This run uses the IHP SG13G2 PDK with a modified .lib file. The gates' delay, capacitance and power values were changed, so the results differ from those of the original IHP SG13G2. The other PDK files (.lef, .gds, wire RC) are unchanged.

### src/rtl/xor_if_pkg.sv
// Shared definitions for the XOR register interface: bus address map and
// the initiator's transaction state encoding.
package xor_if_pkg;

  localparam logic [2:0] ADDR_A_ST   = 3'd0;
  localparam logic [2:0] ADDR_B_ST   = 3'd1;
  localparam logic [2:0] ADDR_Y_ST   = 3'd2;
  localparam logic [2:0] ADDR_Y_DATA = 3'd3;
  localparam logic [2:0] ADDR_A_WR   = 3'd4;
  localparam logic [2:0] ADDR_B_WR   = 3'd5;

  // P* issue a read strobe, W* wait for its response, WR* perform a write.
  typedef enum logic [3:0] {
    ST_IDLE = 4'd0,
    ST_PA   = 4'd1,
    ST_WA   = 4'd2,
    ST_WRA  = 4'd3,
    ST_PB   = 4'd4,
    ST_WB   = 4'd5,
    ST_WRB  = 4'd6,
    ST_PY   = 4'd7,
    ST_WY   = 4'd8,
    ST_RD   = 4'd9,
    ST_WD   = 4'd10,
    ST_OUT  = 4'd11
  } xor_state_e;

endpackage

### src/rtl/xor_bus_initiator.sv
// Host-side initiator for the XOR register slave: writes an operand pair after
// polling for space, polls for the result, reads it back and returns it on a stream.
//
// Handshakes: op and res streams transfer on a rising CLK edge where valid and
// ready are both high; res_valid/res_data/res_err hold steady until res_ready.
// Bus reads are a one-cycle read_en strobe answered by read_rdy exactly one cycle
// later; only one read is ever outstanding. write_en is only raised while write_rdy=1.
module xor_bus_initiator
  import xor_if_pkg::*;
#(
  parameter int ADDR_W   = 3,
  parameter int DATA_W   = 1,
  parameter int POLL_MAX = 16
) (
  input  logic              CLK,
  input  logic              RST_N,
  input  logic              op_valid,
  input  logic [DATA_W-1:0] op_a,
  input  logic [DATA_W-1:0] op_b,
  output logic              op_ready,
  output logic              res_valid,
  output logic [DATA_W-1:0] res_data,
  output logic              res_err,
  input  logic              res_ready,
  output logic              write_en,
  output logic [ADDR_W-1:0] write_address,
  output logic [DATA_W-1:0] write_data,
  input  logic              write_rdy,
  output logic              read_en,
  output logic [ADDR_W-1:0] read_address,
  input  logic [DATA_W-1:0] read_data,
  input  logic              read_rdy,
  output xor_state_e        state_dbg
);

  localparam int PCW = (POLL_MAX > 1) ? $clog2(POLL_MAX) : 1;
  localparam logic [PCW-1:0] POLL_LAST = PCW'(POLL_MAX - 1);

  xor_state_e        state;
  xor_state_e        state_nxt;
  logic [DATA_W-1:0] a_q;
  logic [DATA_W-1:0] b_q;
  logic [DATA_W-1:0] res_data_q;
  logic              res_err_q;
  logic [PCW-1:0]    poll_cnt;

  logic              latch_op;
  logic              latch_res;
  logic              poll_clr;
  logic              poll_inc;
  logic              abort;
  logic              status_ok;
  logic              poll_last;

  assign status_ok = read_data[0];
  assign poll_last = (poll_cnt == POLL_LAST);
  assign state_dbg = state;

  always_ff @(posedge CLK or negedge RST_N) begin
    if (!RST_N) begin
      state      <= ST_IDLE;
      a_q        <= '0;
      b_q        <= '0;
      res_data_q <= '0;
      res_err_q  <= 1'b0;
      poll_cnt   <= '0;
    end else begin
      state <= state_nxt;
      if (latch_op) begin
        a_q        <= op_a;
        b_q        <= op_b;
        res_data_q <= '0;
        res_err_q  <= 1'b0;
      end
      if (abort) begin
        res_data_q <= '0;
        res_err_q  <= 1'b1;
      end else if (latch_res) begin
        res_data_q <= read_data;
      end
      if (poll_clr) begin
        poll_cnt <= '0;
      end else if (poll_inc) begin
        poll_cnt <= poll_cnt + 1'b1;
      end
    end
  end

  always_comb begin
    state_nxt     = state;
    latch_op      = 1'b0;
    latch_res     = 1'b0;
    poll_clr      = 1'b0;
    poll_inc      = 1'b0;
    abort         = 1'b0;
    op_ready      = 1'b0;
    res_valid     = 1'b0;
    res_data      = '0;
    res_err       = 1'b0;
    write_en      = 1'b0;
    write_address = '0;
    write_data    = '0;
    read_en       = 1'b0;
    read_address  = '0;

    unique case (state)
      ST_IDLE: begin
        op_ready = 1'b1;
        if (op_valid) begin
          latch_op  = 1'b1;
          poll_clr  = 1'b1;
          state_nxt = ST_PA;
        end
      end
      ST_PA: begin
        read_en      = 1'b1;
        read_address = ADDR_W'(ADDR_A_ST);
        state_nxt    = ST_WA;
      end
      ST_WA: begin
        if (read_rdy) begin
          if (status_ok) begin
            state_nxt = ST_WRA;
          end else if (poll_last) begin
            abort     = 1'b1;
            state_nxt = ST_OUT;
          end else begin
            poll_inc  = 1'b1;
            state_nxt = ST_PA;
          end
        end
      end
      ST_WRA: begin
        write_address = ADDR_W'(ADDR_A_WR);
        write_data    = a_q;
        if (write_rdy) begin
          write_en  = 1'b1;
          poll_clr  = 1'b1;
          state_nxt = ST_PB;
        end
      end
      ST_PB: begin
        read_en      = 1'b1;
        read_address = ADDR_W'(ADDR_B_ST);
        state_nxt    = ST_WB;
      end
      ST_WB: begin
        if (read_rdy) begin
          if (status_ok) begin
            state_nxt = ST_WRB;
          end else if (poll_last) begin
            abort     = 1'b1;
            state_nxt = ST_OUT;
          end else begin
            poll_inc  = 1'b1;
            state_nxt = ST_PB;
          end
        end
      end
      ST_WRB: begin
        write_address = ADDR_W'(ADDR_B_WR);
        write_data    = b_q;
        if (write_rdy) begin
          write_en  = 1'b1;
          poll_clr  = 1'b1;
          state_nxt = ST_PY;
        end
      end
      ST_PY: begin
        read_en      = 1'b1;
        read_address = ADDR_W'(ADDR_Y_ST);
        state_nxt    = ST_WY;
      end
      ST_WY: begin
        if (read_rdy) begin
          if (status_ok) begin
            state_nxt = ST_RD;
          end else if (poll_last) begin
            abort     = 1'b1;
            state_nxt = ST_OUT;
          end else begin
            poll_inc  = 1'b1;
            state_nxt = ST_PY;
          end
        end
      end
      ST_RD: begin
        read_en      = 1'b1;
        read_address = ADDR_W'(ADDR_Y_DATA);
        state_nxt    = ST_WD;
      end
      ST_WD: begin
        if (read_rdy) begin
          latch_res = 1'b1;
          state_nxt = ST_OUT;
        end
      end
      ST_OUT: begin
        res_valid = 1'b1;
        res_data  = res_data_q;
        res_err   = res_err_q;
        // Returning to IDLE raises op_ready on the same edge that completes the result.
        if (res_ready) begin
          state_nxt = ST_IDLE;
        end
      end
      default: begin
        state_nxt = ST_IDLE;
      end
    endcase
  end

endmodule

### config.mk
export PLATFORM = ihp-sg13g2
export DESIGN_NAME = xor_bus_initiator
export DESIGN_NICKNAME = d
export VERILOG_FILES = /design/src/rtl/xor_if_pkg.sv /design/src/rtl/xor_bus_initiator.sv
export SDC_FILE = /design/constraint.sdc
export NUM_CORES = 1
export LEC_CHECK = 0
export ABC_AREA = 1
export BUFFER_PORTS_ARGS = -buffer_cell sg13g2_buf_2
export CAP_MARGIN = 20
export CORE_UTILIZATION = 40
export DETAILED_ROUTE_END_ITERATION = 7
export LIB_FILES = /design/modified/sg13g2_stdcell_typ_1p20V_25C.lib
export SLEW_MARGIN = 5
export SYNTH_ARGS = -nofsm -noshare
export SYNTH_HDL_FRONTEND = slang
export SYNTH_SLANG_ARGS = --single-unit
### constraint.sdc
create_clock -name CLK -period 0.8 [get_ports CLK]
set_input_delay 0.16 -clock CLK [delete_from_list [all_inputs] [get_ports CLK]]
set_output_delay 0.16 -clock CLK [all_outputs]
set_load 0.02 [all_outputs]
### ihp-sg13g2_excerpts/config.mk
# Some lines of ihp-sg13g2/config.mk
# The design's config.mk overrides what is set with ?=.
export DONT_USE_CELLS += \
sg13g2_lgcp_1 \
sg13g2_sighold \
sg13g2_slgcp_1 \
sg13g2_dfrbp_2
export IO_PLACER_V ?= Metal2
export IO_PLACER_H ?= Metal3
export MIN_ROUTING_LAYER    ?= Metal2
export MAX_ROUTING_LAYER    ?= Metal5
### ihp-sg13g2_excerpts/tech.lef
# Some lines of ihp-sg13g2/lef/sg13g2_tech.lef
LAYER Metal1
  TYPE ROUTING ;
  DIRECTION HORIZONTAL ;
  PITCH 0.42 ;
  WIDTH 0.16 ;
END Metal1
LAYER Metal2
  TYPE ROUTING ;
  DIRECTION VERTICAL ;
  PITCH 0.48 ;
  WIDTH 0.20 ;
END Metal2
LAYER Metal3
  TYPE ROUTING ;
  DIRECTION HORIZONTAL ;
  PITCH 0.42 ;
  WIDTH 0.20 ;
END Metal3
LAYER Metal4
  TYPE ROUTING ;
  DIRECTION VERTICAL ;
  PITCH 0.48 ;
  WIDTH 0.20 ;
END Metal4
LAYER Metal5
  TYPE ROUTING ;
  DIRECTION HORIZONTAL ;
  PITCH 0.42 ;
  WIDTH 0.20 ;
END Metal5
# Some lines of ihp-sg13g2/lef/sg13g2_stdcell.lef
SITE CoreSite
  CLASS CORE ;
  SIZE 0.48 BY 3.78 ;
END CoreSite
### ihp-sg13g2_excerpts/setRC.tcl
# Some lines of ihp-sg13g2/setRC.tcl
# Resistance in kohm and capacitance in pF, per um of wire. Final timing uses extracted values instead.
set_layer_rc -layer Metal2 -resistance 2.53519E-03 -capacitance 1.69121E-04
set_layer_rc -layer Metal3 -resistance 1.54329E-03 -capacitance 1.82832E-04
set_layer_rc -layer Metal4 -resistance 6.31424E-04 -capacitance 1.66454E-04
set_layer_rc -layer Metal5 -resistance 6.84051E-04 -capacitance 8.57431E-05
set_wire_rc -signal -resistance 2.07259E-03 -capacitance 1.73072E-04
set_wire_rc -clock -resistance 2.48603E-03 -capacitance 1.44812E-04
### ihp-sg13g2_excerpts/modified/cells.lib
/* modified .lib (not the original values) */
/* An excerpt, not the whole library; the values are the modified ones that the flow read. Cells:
   for some kinds of gate, the type with the most total area after synthesis of run 1. It also
   covers part of the worst setup path after layout of run 1. Some of that path's arcs have their
   delay table, with only the index points near the path's slews and loads. The other tables are
   samples, cut to their first index points. Everything else is left out. */
/* /design/modified/sg13g2_stdcell_typ_1p20V_25C.lib (modified) */
library (sg13g2_stdcell_typ_1p20V_25C) {
  delay_model : table_lookup;
  capacitive_load_unit (1,pf);
  leakage_power_unit : "1pW";
  time_unit : "1ns";
  voltage_unit : "1V";
  nom_voltage : 1.2;
  power_lut_template (POWER_7x7ds1) {
    variable_1 : input_transition_time;
    variable_2 : total_output_net_capacitance;
  }
  lu_table_template (TIMING_DELAY_7x7ds1) {
    variable_1 : input_net_transition;
    variable_2 : total_output_net_capacitance;
  }
  power_lut_template (passive_POWER_7x1ds1) {
    variable_1 : input_transition_time;
  }
  cell (sg13g2_a21oi_1) {
    area : 9.072;
    cell_leakage_power : 90.4368;
    pin (Y) {
      direction : "output";
      function : "!((A1*A2)+B1)";
      timing () {
        related_pin : "A1";
        timing_sense : negative_unate;
        timing_type : combinational;
        cell_rise (TIMING_DELAY_7x7ds1) {
          index_1 ("0.0186, 0.0966");
          index_2 ("0.001, 0.0234");
          values ( \
            "0.045972, 0.175129", \
            "0.0711948, 0.206939" \
          );
        }
      }
    }
    pin (A1) {
      direction : "input";
      capacitance : 0.00274267;
      rise_capacitance : 0.00271719;
      fall_capacitance : 0.00276815;
    }
    pin (A2) {
      direction : "input";
      capacitance : 0.00277504;
      rise_capacitance : 0.0028172;
      fall_capacitance : 0.00273288;
    }
    pin (B1) {
      direction : "input";
      capacitance : 0.00261924;
      rise_capacitance : 0.00268341;
      fall_capacitance : 0.00255509;
    }
  }
  cell (sg13g2_and2_1) {
    area : 9.072;
    cell_leakage_power : 159.628;
    pin (X) {
      direction : "output";
      function : "(A*B)";
      timing () {
        related_pin : "A";
        timing_sense : positive_unate;
        timing_type : combinational;
        cell_rise (TIMING_DELAY_7x7ds1) {
          index_1 ("0.0186, 0.0966");
          index_2 ("0.001, 0.0234, 0.039");
          values ( \
            "0.0941424, 0.191816, 0.253875", \
            "0.139852, 0.238908, 0.300858" \
          );
        }
      }
    }
    pin (A) {
      direction : "input";
      capacitance : 0.00177979;
      rise_capacitance : 0.00178106;
      fall_capacitance : 0.00177852;
    }
    pin (B) {
      direction : "input";
      capacitance : 0.00177528;
      rise_capacitance : 0.00181265;
      fall_capacitance : 0.00173792;
    }
  }
  cell (sg13g2_buf_1) {
    area : 7.2576;
    cell_leakage_power : 112.523;
    pin (X) {
      direction : "output";
      function : "A";
      timing () {
        related_pin : "A";
        timing_sense : positive_unate;
        timing_type : combinational;
        cell_rise (TIMING_DELAY_7x7ds1) {
          index_1 ("0.0186, 0.0966");
          index_2 ("0.001, 0.0234");
          values ( \
            "0.0661022, 0.153369", \
            "0.110356, 0.198473" \
          );
        }
      }
    }
    pin (A) {
      direction : "input";
      capacitance : 0.00160701;
      rise_capacitance : 0.00162784;
      fall_capacitance : 0.00158618;
    }
  }
  cell (sg13g2_dfrbpq_1) {
    area : 48.9888;
    cell_leakage_power : 663.671;
    pin (Q) {
      direction : "output";
      function : "IQ";
    }
    pin (CLK) {
      direction : "input";
      capacitance : 0.00193878;
      rise_capacitance : 0.00207854;
      fall_capacitance : 0.00177571;
      internal_power () {
        rise_power (passive_POWER_7x1ds1) {
          index_1 ("0.0186, 0.0966");
          values ( \
            "0.00839557, 0.00810198" \
          );
        }
      }
    }
    pin (D) {
      direction : "input";
      capacitance : 0.000993734;
      rise_capacitance : 0.000986671;
      fall_capacitance : 0.0010008;
    }
    pin (RESET_B) {
      direction : "input";
      capacitance : 0.00356066;
      rise_capacitance : 0.00356761;
      fall_capacitance : 0.00355487;
    }
    ff (IQ,IQN) {
      clear : "RESET_B'";
      clocked_on : "CLK";
      next_state : "D";
    }
  }
  cell (sg13g2_dfrbpq_2) {
    area : 50.8032;
    pin (Q) {
      direction : "output";
      function : "IQ";
      timing () {
        related_pin : "CLK";
        timing_sense : non_unate;
        timing_type : rising_edge;
        cell_rise (TIMING_DELAY_7x7ds1) {
          index_1 ("0.0186, 0.0966");
          index_2 ("0.001, 0.0468, 0.078");
          values ( \
            "0.133983, 0.191396, 0.226243", \
            "0.164022, 0.221428, 0.256249" \
          );
        }
      }
    }
    pin (CLK) {
      direction : "input";
      capacitance : 0.00194534;
      rise_capacitance : 0.00208535;
      fall_capacitance : 0.001782;
    }
    pin (D) {
      direction : "input";
      capacitance : 0.000996296;
      rise_capacitance : 0.000989331;
      fall_capacitance : 0.00100327;
    }
    pin (RESET_B) {
      direction : "input";
      capacitance : 0.0035915;
      rise_capacitance : 0.00359876;
      fall_capacitance : 0.00358546;
    }
    ff (IQ,IQN) {
      clear : "RESET_B'";
      clocked_on : "CLK";
      next_state : "D";
    }
  }
  cell (sg13g2_inv_1) {
    area : 5.4432;
    cell_leakage_power : 44.7323;
    pin (Y) {
      direction : "output";
      function : "!(A)";
      internal_power () {
        related_pin : "A";
        rise_power (POWER_7x7ds1) {
          index_1 ("0.0186, 0.0966");
          index_2 ("0.001, 0.0234, 0.039");
          values ( \
            "0.00182204, 0.00234304, 0.00233587", \
            "0.0018215, 0.00205302, 0.00214501" \
          );
        }
      }
    }
    pin (A) {
      direction : "input";
      capacitance : 0.00189252;
      rise_capacitance : 0.00192667;
      fall_capacitance : 0.00185837;
    }
  }
  cell (sg13g2_inv_4) {
    area : 10.8864;
    pin (Y) {
      direction : "output";
      function : "!(A)";
      timing () {
        related_pin : "A";
        timing_sense : negative_unate;
        timing_type : combinational;
        cell_fall (TIMING_DELAY_7x7ds1) {
          index_1 ("0.0186, 0.0966");
          index_2 ("0.001, 0.0936");
          values ( \
            "0.0123611, 0.0548069", \
            "0.024305, 0.0894345" \
          );
        }
      }
    }
    pin (A) {
      direction : "input";
      capacitance : 0.00740593;
      rise_capacitance : 0.00753872;
      fall_capacitance : 0.00727307;
    }
  }
  cell (sg13g2_mux2_1) {
    area : 18.144;
    cell_leakage_power : 283.29;
    pin (X) {
      direction : "output";
      function : "(!S*A0)+(S*A1)";
      timing () {
        related_pin : "A0";
        timing_sense : positive_unate;
        timing_type : combinational;
        cell_rise (TIMING_DELAY_7x7ds1) {
          index_1 ("0.0186, 0.0966");
          index_2 ("0.001, 0.0234, 0.039");
          values ( \
            "0.0668757, 0.126655, 0.16423", \
            "0.0969375, 0.156998, 0.194655" \
          );
        }
      }
    }
    pin (A0) {
      direction : "input";
      capacitance : 0.00244688;
      rise_capacitance : 0.00248425;
      fall_capacitance : 0.00240951;
    }
    pin (A1) {
      direction : "input";
      capacitance : 0.00253846;
      rise_capacitance : 0.00257567;
      fall_capacitance : 0.00250124;
    }
    pin (S) {
      direction : "input";
      capacitance : 0.00444427;
      rise_capacitance : 0.004485;
      fall_capacitance : 0.00440355;
    }
  }
  cell (sg13g2_nor2_1) {
    area : 7.2576;
    cell_leakage_power : 99.5082;
    pin (Y) {
      direction : "output";
      function : "!(A+B)";
      internal_power () {
        related_pin : "B";
        rise_power (POWER_7x7ds1) {
          index_1 ("0.0186, 0.0966");
          index_2 ("0.001, 0.0234");
          values ( \
            "0.0015888, 0.00188597", \
            "0.00152947, 0.00170581" \
          );
        }
      }
    }
    pin (A) {
      direction : "input";
      capacitance : 0.00212848;
      rise_capacitance : 0.00210853;
      fall_capacitance : 0.00214843;
    }
    pin (B) {
      direction : "input";
      capacitance : 0.00204334;
      rise_capacitance : 0.00209494;
      fall_capacitance : 0.00199174;
    }
  }
  cell (sg13g2_nor2_2) {
    area : 10.8864;
    pin (Y) {
      direction : "output";
      function : "!(A+B)";
      timing () {
        related_pin : "B";
        timing_sense : negative_unate;
        timing_type : combinational;
        cell_fall (TIMING_DELAY_7x7ds1) {
          index_1 ("0.0186, 0.0966");
          index_2 ("0.001, 0.0234, 0.039");
          values ( \
            "0.0158057, 0.0380883, 0.0520439", \
            "0.0309066, 0.0696398, 0.087552" \
          );
        }
      }
    }
    pin (A) {
      direction : "input";
      capacitance : 0.00406232;
      rise_capacitance : 0.00403032;
      fall_capacitance : 0.00409433;
    }
    pin (B) {
      direction : "input";
      capacitance : 0.00392302;
      rise_capacitance : 0.00402578;
      fall_capacitance : 0.00382026;
    }
  }
  cell (sg13g2_tielo) {
    area : 7.2576;
    cell_leakage_power : 76.9378;
    pin (L_LO) {
      direction : "output";
      function : "0";
    }
  }
  cell (sg13g2_xnor2_1) {
    area : 14.5152;
    cell_leakage_power : 262.935;
    pin (Y) {
      direction : "output";
      function : "!(A^B)";
      timing () {
        related_pin : "A";
        timing_sense : non_unate;
        timing_type : combinational;
        cell_rise (TIMING_DELAY_7x7ds1) {
          index_1 ("0.0186, 0.0966");
          index_2 ("0.001, 0.0234");
          values ( \
            "0.0565719, 0.193872", \
            "0.0852153, 0.227326" \
          );
        }
      }
    }
    pin (A) {
      direction : "input";
      capacitance : 0.00522826;
      rise_capacitance : 0.00525913;
      fall_capacitance : 0.0051974;
    }
    pin (B) {
      direction : "input";
      capacitance : 0.00473213;
      rise_capacitance : 0.00475194;
      fall_capacitance : 0.00471232;
    }
  }
}
The following results are with the modified .lib, not the original.
The excerpt's cells in the synthesized netlist of run 1 --
Cells by type:
- dfrbpq_1 | number 12, area of all instances 587.9 µm²
- nor2_1 | number 48, area of all instances 348.4 µm²
- inv_1 | number 35, area of all instances 190.5 µm²
- nor2_2 | number 13, area of all instances 141.5 µm²
- mux2_1 | number 2, area of all instances 36.3 µm²
- xnor2_1 | number 2, area of all instances 29.0 µm²
- a21oi_1 | number 2, area of all instances 18.1 µm²
- buf_1 | number 2, area of all instances 14.5 µm²
- and2_1 | number 1, area of all instances 9.1 µm²
- tielo | number 1, area of all instances 7.3 µm²
- types not in the excerpt (6) | number 43, area of all instances 406.4 µm²
- all cells | number 161, area of all instances 1789.0 µm²

Cell delays on the worst setup path of the routed design of run 1 --
With extracted wires. A load is pins plus wire; the timer also models wire resistance, so a delay can differ from the table's value at that load.
Start of the path: kind register to register, clock arrival at the launching flip-flop 0.2205 ns
Arcs:
- dfrbpq_2 | pins CLK to Q, transitions rise to rise, input wire delay 0.0000 ns, slew at the input 0.0956 ns, fanout 5, output load 0.0190 pF, cell delay 0.1862 ns
- inv_2 | pins A to Y, transitions rise to fall, input wire delay 0.0001 ns, slew at the input 0.0408 ns, fanout 1, output load 0.0045 pF, cell delay 0.0204 ns
- nor2_2 | pins B to Y, transitions fall to rise, input wire delay 0.0000 ns, slew at the input 0.0127 ns, fanout 1, output load 0.0111 pF, cell delay 0.0478 ns
- inv_4 | pins A to Y, transitions rise to fall, input wire delay 0.0002 ns, slew at the input 0.0496 ns, fanout 4, output load 0.0231 pF, cell delay 0.0291 ns
- nor2_2 | pins A to Y, transitions fall to rise, input wire delay 0.0004 ns, slew at the input 0.0214 ns, fanout 4, output load 0.0168 pF, cell delay 0.0699 ns
- nor2_2 | pins B to Y, transitions rise to fall, input wire delay 0.0003 ns, slew at the input 0.0669 ns, fanout 3, output load 0.0118 pF, cell delay 0.0407 ns
- nor2b_2 | pins A to Y, transitions fall to rise, input wire delay 0.0001 ns, slew at the input 0.0271 ns, fanout 2, output load 0.0129 pF, cell delay 0.0549 ns
- buf_1 | pins A to X, transitions rise to rise, input wire delay 0.0002 ns, slew at the input 0.0554 ns, fanout 1, output load 0.0076 pF, cell delay 0.1126 ns
- buf_8 | pins A to X, transitions rise to rise, input wire delay 0.0001 ns, slew at the input 0.0539 ns, fanout 3, output load 0.0122 pF, cell delay 0.1029 ns
- nor2_2 | pins B to Y, transitions rise to fall, input wire delay 0.0001 ns, slew at the input 0.0283 ns, fanout 2, output load 0.0107 pF, cell delay 0.0282 ns
- nor2b_2 | pins B_N to Y, transitions fall to fall, input wire delay 0.0001 ns, slew at the input 0.0465 ns, fanout 2, output load 0.0098 pF, cell delay 0.0757 ns
- nor2b_2 | pins A to Y, transitions fall to rise, input wire delay 0.0001 ns, slew at the input 0.0303 ns, fanout 1, output load 0.0052 pF, cell delay 0.0372 ns
- nor2_2 | pins B to Y, transitions rise to fall, input wire delay 0.0000 ns, slew at the input 0.0325 ns, fanout 1, output load 0.0042 pF, cell delay 0.0222 ns
- inv_2 | pins A to Y, transitions fall to rise, input wire delay 0.0000 ns, slew at the input 0.0240 ns, fanout 1, output load 0.0029 pF, cell delay 0.0165 ns
At the end point: arrival time 1.0667 ns, data required time 0.9229 ns, path slack -0.1438 ns

The following results are with the modified .lib, not the original.
==> flow_summary.json, run 1 <==
{
  "avgSynthCellArea_um2": 11.1,
  "min_from": "op_b",
  "drc": 0,
  "cpMostUsedCell": "nor2_2",
  "clockRootBuffer": "buf_2",
  "cpPeakStageDelay_ps": 190,
  "cts.sinks": 12,
  "start_util": 0.420,
  "cts_max_path_buffers": 2,
  "min_period_ps": 944,
  "yosysTopAreaCellShare": 0.329,
  "final_hold_viol_count": 0,
  "crit_family": "simple AND/OR/NAND/NOR gates",
  "cts_inserted_buffers": 3,
  "ys_seq_area_frac": 0.329,
  "violations": "negative setup slack",
  "relSlewSlack": 0.923,
  "area_growth_pct": 56.8,
  "clk_latency_ps": 220,
  "ys_seq_elements": 12,
  "fin_tns_setup_ps": -1900,
  "grt_usage": 0.0545,
  "port_buffers": 23,
  "gp_congestion": 0.502,
  "layout.cells.non_filler": 216,
  "place_ws_ps": 36.6,
  "routed_wl_mm": 4.21,
  "drv_fanout": 0,
  "fin_crit_sh": 1.18,
  "drv_cap": 0,
  "die_height_um": 102,
  "fillCellCount": 207,
  "fmax_mhz": 1060,
  "core_um2": 4260,
  "vias": 1150,
  "drv_slew": 0,
  "gr-total-overflow": 0,
  "wl_per_cell_um": 19.5,
  "grt_first_pass_wirelength_mm": 6.40,
  "cp.buffers_inverters": 5,
  "diodes": 0,
  "die_w_um": 102,
  "yosys_warnings": 1,
  "antenna_left": 0,
  "cts_tree": "done",
  "ys_types": 16,
  "finalClockSkew_ps": 16.2,
  "status": "finished, violations left",
  "worst-setup-path-type": "reg -> reg",
  "slowest_stage": "dfrbpq_2",
  "leakagePower_nw": 147,
  "yosysTopAreaCell": "dfrbpq_1",
  "ir_drop_uv": 10500,
  "setup_viol": 23,
  "placed_cells_incl_taps": 185,
  "tap-cell-count": 0,
  "p_per_area_nw_per_um2": 1380,
  "via_per_inst": 5.32,
  "die_area_um2": 10400,
  "io_pins": 26,
  "endpoint_kind": "flip-flop",
  "final_core_util": 0.659,
  "r2r_start": "state_dbg[2]",
  "grt_max_degree": 9,
  "synthTopCellsByArea": "dfrbpq_1 33%, nor2_1 19%, inv_1 11%",
  "clk_pin_slew_worst_paths_ps": 100,
  "critical_path_arrival_ps": 1070,
  "antenna_found_initial": 0,
  "hold_buffers": 0,
  "finalWorstSetupSlack_ps": -144,
  "drt_first_pass_iters": 4,
  "grt_pass1_vias": 1074,
  "fin_nets": 227,
  "rsz0062_at_grt": "true",
  "cp-start-kind": "flip-flop",
  "worst_pin_slew_ps": 193,
  "syn_inst": 161,
  "num_rows": 17,
  "startpoint": "state_dbg[2]",
  "drt_iter0_drc": 100,
  "place_hpwl_mm": 2.80,
  "cp_cell_sequence": "inv_2 > nor2_2 > inv_4 > nor2_2 > nor2_2 > nor2b_2 > buf_1 > buf_8 > nor2_2 > nor2b_2 > nor2b_2 > nor2_2 > inv_2",
  "hp-class": "in -> reg",
  "htreeDepth": 1,
  "drive_above_1_share": 0.537,
  "cp_data_required_time_ps": 920,
  "critPathMaxFanout": 5,
  "netlist_area_um2": 1790
}
[layout make-up]
cell class / instances / area [µm²] / area share
Multi-Input combinational cell: 101 / 1050 / 0.375
Timing Repair Buffer: 53 / 800 / 0.285
Sequential cell: 12 / 595 / 0.212
Inverter: 45 / 318 / 0.113
Clock buffer: 3 / 27.2 / 0.00970
Tie cell: 2 / 14.5 / 0.00517
[metrics by stage]
stage	hold WS [ps]	power, mW	cell area (µm²)
floorplan	209	2.06	1800
global placement	217	2.48	2010
detailed placement	222	2.51	2010
CTS	113	3.21	2430
global route	104	4.20	2810
finish	119	3.88	2810
[report_power, final]
group          switching, mW  total [mW]  internal [mW]
sequential             0.112        1.01          0.897
combinational           1.29        2.71           1.42
clock                  0.109       0.168         0.0591
total                   1.51        3.88           2.37
[synthesized netlist by cell type]
master / instances
nor2_1: 48
inv_1: 35
nor3_1: 21
nor2_2: 13
dfrbpq_1: 12
inv_2: 10
nor2b_1: 5
nor2b_2: 3
nor3_2: 3
a21oi_1: 2
buf_1: 2
mux2_1: 2
xnor2_1: 2
a22oi_1: 1
and2_1: 1
tielo: 1
[cell usage in the layout (no fill, tap or decap)]
cell,instances
nor2_1,27
dfrbpq_2,4
mux2_1,2
nor2_2,34
inv_2,13
buf_1,16
nor2b_2,7
a21oi_1,2
buf_2,19
dfrbpq_1,8
nor3_2,9
inv_1,23
nor3_1,15
buf_16,2
inv_4,9
tielo,2
a22oi_1,1
buf_8,19
nor2b_1,1
and2_1,1
xnor2_1,2
[path summary, 6_finish.rpt]
path | endpoint | slack (ps) | cells past startpoint
min in group asynchronous | state_dbg[3] | 200 | 1
max | poll_cnt[2] | -140 | 13
max reg2reg | poll_cnt[2] | -140 | 13
min reg2reg | res_err_q | 250 | 2
max in group asynchronous | res_data_q | 380 | 2
min | b_q | 120 | 2
[cells by family after synthesis]
family                 count (synthesis)  synth area share
XOR/XNOR                               2            0.0162
AND/OR/NAND/NOR                       94             0.459
AO/OA/AOI/OAI                          3            0.0162
multiplexers                           2            0.0203
buffers and inverters                 47             0.155
other                                  1           0.00406
flip-flops                            12             0.329
[layer usage]
layer / GRT usage / vias up / routed length [µm]
Metal2: 0.146 / 518 / 2270
Metal5: 0 / - / 0
Metal1: - / 590 / -
Metal4: 0.00280 / 0 / 248
Metal3: 0.0791 / 42 / 1700
[sequential cells by signal, indices dropped and copies added, names as in the netlist]
signal      cells
poll_cnt        4
res_data_q      1
res_err_q       1
a_q             1
state_dbg       4
b_q             1
[repair_timing]
action,in CTS,in global routing
gates resized for setup,40,51
pin swaps,8,17
setup buffers,19,14
endpoints found under the setup margin,12,26
Note: power is estimated with default switching activity, not from simulation.
==> inputs of run 2 (changes only) <==
--- a/config.mk
+++ b/config.mk
@@ -6,11 +6,13 @@
 export NUM_CORES = 1
 export LEC_CHECK = 0
 export ABC_AREA = 1
+export ABC_CLOCK_PERIOD_IN_PS = 800
 export BUFFER_PORTS_ARGS = -buffer_cell sg13g2_buf_2
 export CAP_MARGIN = 20
 export CORE_UTILIZATION = 40
 export DETAILED_ROUTE_END_ITERATION = 7
 export LIB_FILES = /design/modified/sg13g2_stdcell_typ_1p20V_25C.lib
+export SETUP_SLACK_MARGIN = 0.1
 export SLEW_MARGIN = 5
 export SYNTH_ARGS = -nofsm -noshare
 export SYNTH_HDL_FRONTEND = slang
The following results are with the modified .lib, not the original.
==> flow_summary.json, run 2 (same netlist as run 1, synthesis figures left out) <==
{
  "tap-cell-count": 0,
  "relSlewSlack": 0.927,
  "cp-start-kind": "flip-flop",
  "wl_metal3_mm": 1.82,
  "final_core_util": 0.682,
  "drive_above_1_share": 0.539,
  "placed_cells_incl_taps": 185,
  "worst_pin_slew_ps": 183,
  "ir_drop_uv": 12200,
  "gp_congestion": 0.513,
  "drv_fanout": 0,
  "violations": "negative setup slack",
  "drc": 0,
  "worst-setup-path-type": "reg -> reg",
  "clockRootBuffer": "buf_2",
  "die_area_um2": 10400,
  "antenna_found_initial": 0,
  "drt_first_pass_iters": 4,
  "final_hold_viol_count": 0,
  "critPathMaxFanout": 5,
  "route.metal4.wl_um": 591,
  "gr-total-overflow": 0,
  "core_um2": 4260,
  "cp_data_required_time_ps": 940,
  "whs_path_depth": 2,
  "place_hpwl_mm": 2.91,
  "vias": 1255,
  "port_buffers": 23,
  "drv_slew": 0,
  "fillCellCount": 191,
  "rsz0062_at_grt": "true",
  "power.total_mw": 4.21,
  "drv_cap": 0,
  "layout_common_cells": "38 x nor2_2, 25 x inv_1, 23 x nor2_1",
  "area_growth_pct": 62.3,
  "finalWorstSetupSlack_ps": -207,
  "wl_per_cell_um": 23.5,
  "p_per_area_nw_per_um2": 1450,
  "drt_iter0_drc": 123,
  "grt_max_degree": 8,
  "clk_latency_ps": 230,
  "num_rows": 17,
  "start_util": 0.420,
  "min_period_ps": 1010,
  "stdcell_area_um2": 2900,
  "setup_viol": 23,
  "routedLengthmetal2_mm": 2.74,
  "finalClockSkew_ps": 9.76,
  "r2r.worst_path.cells": 12,
  "diodes": 0,
  "place_ws_ps": 55.0,
  "grt_first_pass_wirelength_mm": 6.96,
  "hp-class": "in -> reg",
  "clk_pin_slew_worst_paths_ps": 100,
  "die_w_um": 102,
  "io_pins": 26,
  "fmax_mhz": 993,
  "status": "finished, violations left",
  "layout_commonest_cell": "nor2_2",
  "die_height_um": 102,
  "cts.sinks": 12,
  "leakagePower_nw": 144,
  "via_per_inst": 5.73,
  "antenna_left": 0,
  "cts_tree": "done",
  "dpl_cell_area_um2": 2020,
  "cts_max_path_buffers": 2,
  "htreeDepth": 1,
  "grt_pass1_vias": 1128,
  "routed_wl_mm": 5.15,
  "critical_path_arrival_ps": 1150,
  "fin_nets": 229,
  "layout.cells.non_filler": 219,
  "grt_usage": 0.0597,
  "endpoint_kind": "flip-flop",
  "cts_inserted_buffers": 3,
  "fin_crit_sh": 1.26
}
-- run 2: cell count changes in the layout (fill, tap and decap cells not counted), sizes merged --
cell  previous run  this run
buf             56        59
-- run 2: metal layers --
layer   vias to the layer above  part of all wire  track usage
Metal1                      594                 -            -
Metal2                      574              0.53        0.175
Metal3                       87              0.35       0.0778
Metal4                        0              0.11            0
Metal5                        -                 0            0
-- run 2: layout make-up --
class	count	area [µm²]	share of cell area
Clock buffer	4	34.5	0.0119
Inverter	45	303	0.104
Multi-Input combinational cell	101	1070	0.369
Sequential cell	12	595	0.205
Tie cell	2	14.5	0.00500
Timing Repair Buffer	55	885	0.305
-- run 2: final timing paths --
path                               from           end  slack (ps)
setup / recovery           state_dbg[0]  state_dbg[0]        -210
hold / removal                     op_b           b_q         100
setup reg to reg           state_dbg[0]  state_dbg[0]        -210
hold reg to reg               res_err_q     res_err_q         250
max in group asynchronous         RST_N           b_q         460
min in group asynchronous         RST_N   poll_cnt[2]         120
-- run 2: stage by stage --
step / hold WS [ps] / setup TNS, ps
2_1_floorplan: 209 / 0
3_3_place_gp: 217 / 0
3_5_place_dp: 221 / 0
4_1_cts: 103 / -1430
5_1_grt: 90.5 / -4710
6_report: 104 / -3030
-- run 2: report_power, final --
part           switching, mW  internal, mW
Sequential             0.115         0.897
Combinational           1.44          1.56
Clock                  0.120        0.0699
-- run 2: worst max-delay path, stage by stage, from the launching register on --
cell and delay (ps):
dfrbpq_2 170, buf_1 90, nor2_2 30, inv_4 20
buf_1 100, buf_8 120, nor2_1 30, nor3_1 100
nor2_1 40, nor2_2 110, inv_4 40, nor2b_2 50
nor2_2 30
-- run 2: timing repair --
item,CTS,global route
cloned,0,0
hold buffers,0,0
gates resized for setup,60,30
setup buffers,23,7
pin swaps,12,10
endpoints found under the setup margin,25,27
==> inputs of run 3 (changes only) <==
==> constraint.sdc (replaced) <==
create_clock -name CLK -period 0.8 [get_ports CLK]
set_input_delay 0.04 -clock CLK [delete_from_list [all_inputs] [get_ports CLK]]
set_output_delay 0.04 -clock CLK [all_outputs]
set_load 0.02 [all_outputs]
The following results are with the modified .lib, not the original.
==> flow_summary.json, run 3 (same netlist as run 1, synthesis figures left out) <==
{
  "status": "finished, violations left",
  "violations": "negative setup slack",
  "grt_max_degree": 9,
  "drive_above_1_share": 0.529,
  "worst-setup-path-type": "reg -> out",
  "drv_slew": 0,
  "antenna_found_initial": 0,
  "critical_path_arrival_ps": 770,
  "critPathMaxFanout": 5,
  "fin_tns_setup_ps": -41.9,
  "via_per_inst": 5.24,
  "drt_first_pass_iters": 4,
  "gr-total-overflow": 0,
  "htreeDepth": 1,
  "leakagePower_nw": 153,
  "final_core_util": 0.626,
  "routed_wl_mm": 4.11,
  "hp-class": "in -> async",
  "diodes": 0,
  "fmax_mhz": 1230,
  "grt_usage": 0.0507,
  "netSwitchingFraction": 0.399,
  "finalWorstSetupSlack_ps": -12.1,
  "drv_fanout": 0,
  "num_rows": 17,
  "fin_crit_sh": 1.02,
  "route.metal4.wl_um": 170,
  "final_hold_viol_count": 0,
  "die_w_um": 102,
  "die_area_um2": 10400,
  "wl_metal3_mm": 1.55,
  "p_per_area_nw_per_um2": 1330,
  "place_ws_ps": 65.3,
  "routedLengthmetal2_mm": 2.39,
  "crit_family": "buffers and inverters",
  "layout_common_cells": "34 x nor2_2, 27 x nor2_1, 25 x inv_1",
  "worst_pin_slew_ps": 195,
  "area_growth_pct": 48.9,
  "clk_pin_slew_worst_paths_ps": 80,
  "combPwrFrac": 0.667,
  "cts.sinks": 12,
  "cp_data_required_time_ps": 760,
  "tap-cell-count": 0,
  "clockRootBuffer": "buf_2",
  "antenna_left": 0,
  "cts_tree": "done",
  "cpMostUsedCell": "nor2_2",
  "min_period_ps": 812,
  "relSlewSlack": 0.922,
  "core_um2": 4260,
  "slowest_stage": "dfrbpq_2",
  "clkPwrFrac": 0.049,
  "endpoint_kind": "primary output",
  "clk_latency_ps": 210,
  "drt_iter0_drc": 70,
  "switchingPower_mw": 1.41,
  "sequentialPowerShare": 0.284,
  "p_int_mw": 2.12,
  "place_hpwl_mm": 2.79,
  "cp.buffers_inverters": 4,
  "cp_cell_sequence": "inv_2 > nor2_2 > inv_4 > nor2_2 > buf_2 > buf_8",
  "gp_congestion": 0.507,
  "ir_drop_uv": 9990,
  "wl_per_cell_um": 19.8,
  "power.total_mw": 3.53,
  "r2r_setup_slack_ps": -10,
  "cp-start-kind": "flip-flop",
  "fillCellCount": 223,
  "whs_ps": 81.3,
  "rsz0062_at_grt": "true",
  "die_height_um": 102,
  "vias": 1090,
  "grt_pass1_vias": 1056,
  "finalClockSkew_ps": 2.92,
  "drv_cap": 0,
  "drc": 0,
  "cpPeakStageDelay_ps": 180,
  "io_pins": 26,
  "start_util": 0.420,
  "cts_inserted_buffers": 3,
  "fin_nets": 218,
  "grt_first_pass_wirelength_mm": 6.13,
  "setup_viol": 6,
  "port_buffers": 23,
  "cts_max_path_buffers": 2,
  "layout_commonest_cell": "nor2_2"
}
## run 3: layer usage
metal   part of all wire  global-route usage
Metal2              0.58               0.138
Metal3              0.38              0.0740
Metal4             0.041                   0
Metal5                 0                   0
## run 3: stage by stage
| step | cells | area [µm²] |
|---|---|---|
| after floorplan | 162 | 1800 |
| after global placement | 184 | 2010 |
| after detailed placement | 184 | 2010 |
| after CTS | 200 | 2420 |
| after global routing | 208 | 2660 |
| final | 208 | 2660 |
## run 3: path summary, 6_finish.rpt
check                             start          endpoint  cells after the start
max                        state_dbg[2]  write_address[0]                      6
min                               RST_N       poll_cnt[1]                      1
max reg2reg                state_dbg[2]       poll_cnt[2]                     11
min reg2reg                 poll_cnt[3]       poll_cnt[3]                      2
max in group asynchronous         RST_N       poll_cnt[3]                      2
min in group CLK               read_rdy      state_dbg[0]                      5
## run 3: power by group through the flow
stage                     clock network [mW]  registers [mW]  logic (mW)
after floorplan                            0            1.06        1.02
after global placement                     0            1.02        1.48
after detailed placement                   0            1.03        1.49
after CTS                              0.180           0.988        2.06
after global routing                   0.201            1.02        2.60
final                                  0.175            1.00        2.35
## run 3: area by class of cell
class | instances | area (µm²) | share of cell area
multi-input combinational | 101 | 1070 | 0.401
sequential | 12 | 595 | 0.223
inverter | 45 | 310 | 0.116
clock buffer | 4 | 34.5 | 0.0129
tie | 2 | 14.5 | 0.00545
timing repair buffer | 44 | 640 | 0.240
## run 3: timing repair
item / 4_1_cts / 5_1_grt
resized for setup: 42 / 32
setup buffers: 12 / 6
setup endpoints to repair: 20 / 27
pin swaps: 9 / 16
hold buffers: 0 / 2
endpoints found under the hold margin: 0 / 2
## run 3: worst register-to-register path, stage by stage, from the launching register on
cell,delay [ps]
dfrbpq_2,180
inv_2,20
nor2_2,50
inv_4,30
buf_2,90
nor2_2,70
nor3_2,40
nor3_2,120
nor2b_2,50
nor2b_2,40
nor2_2,20
inv_2,10
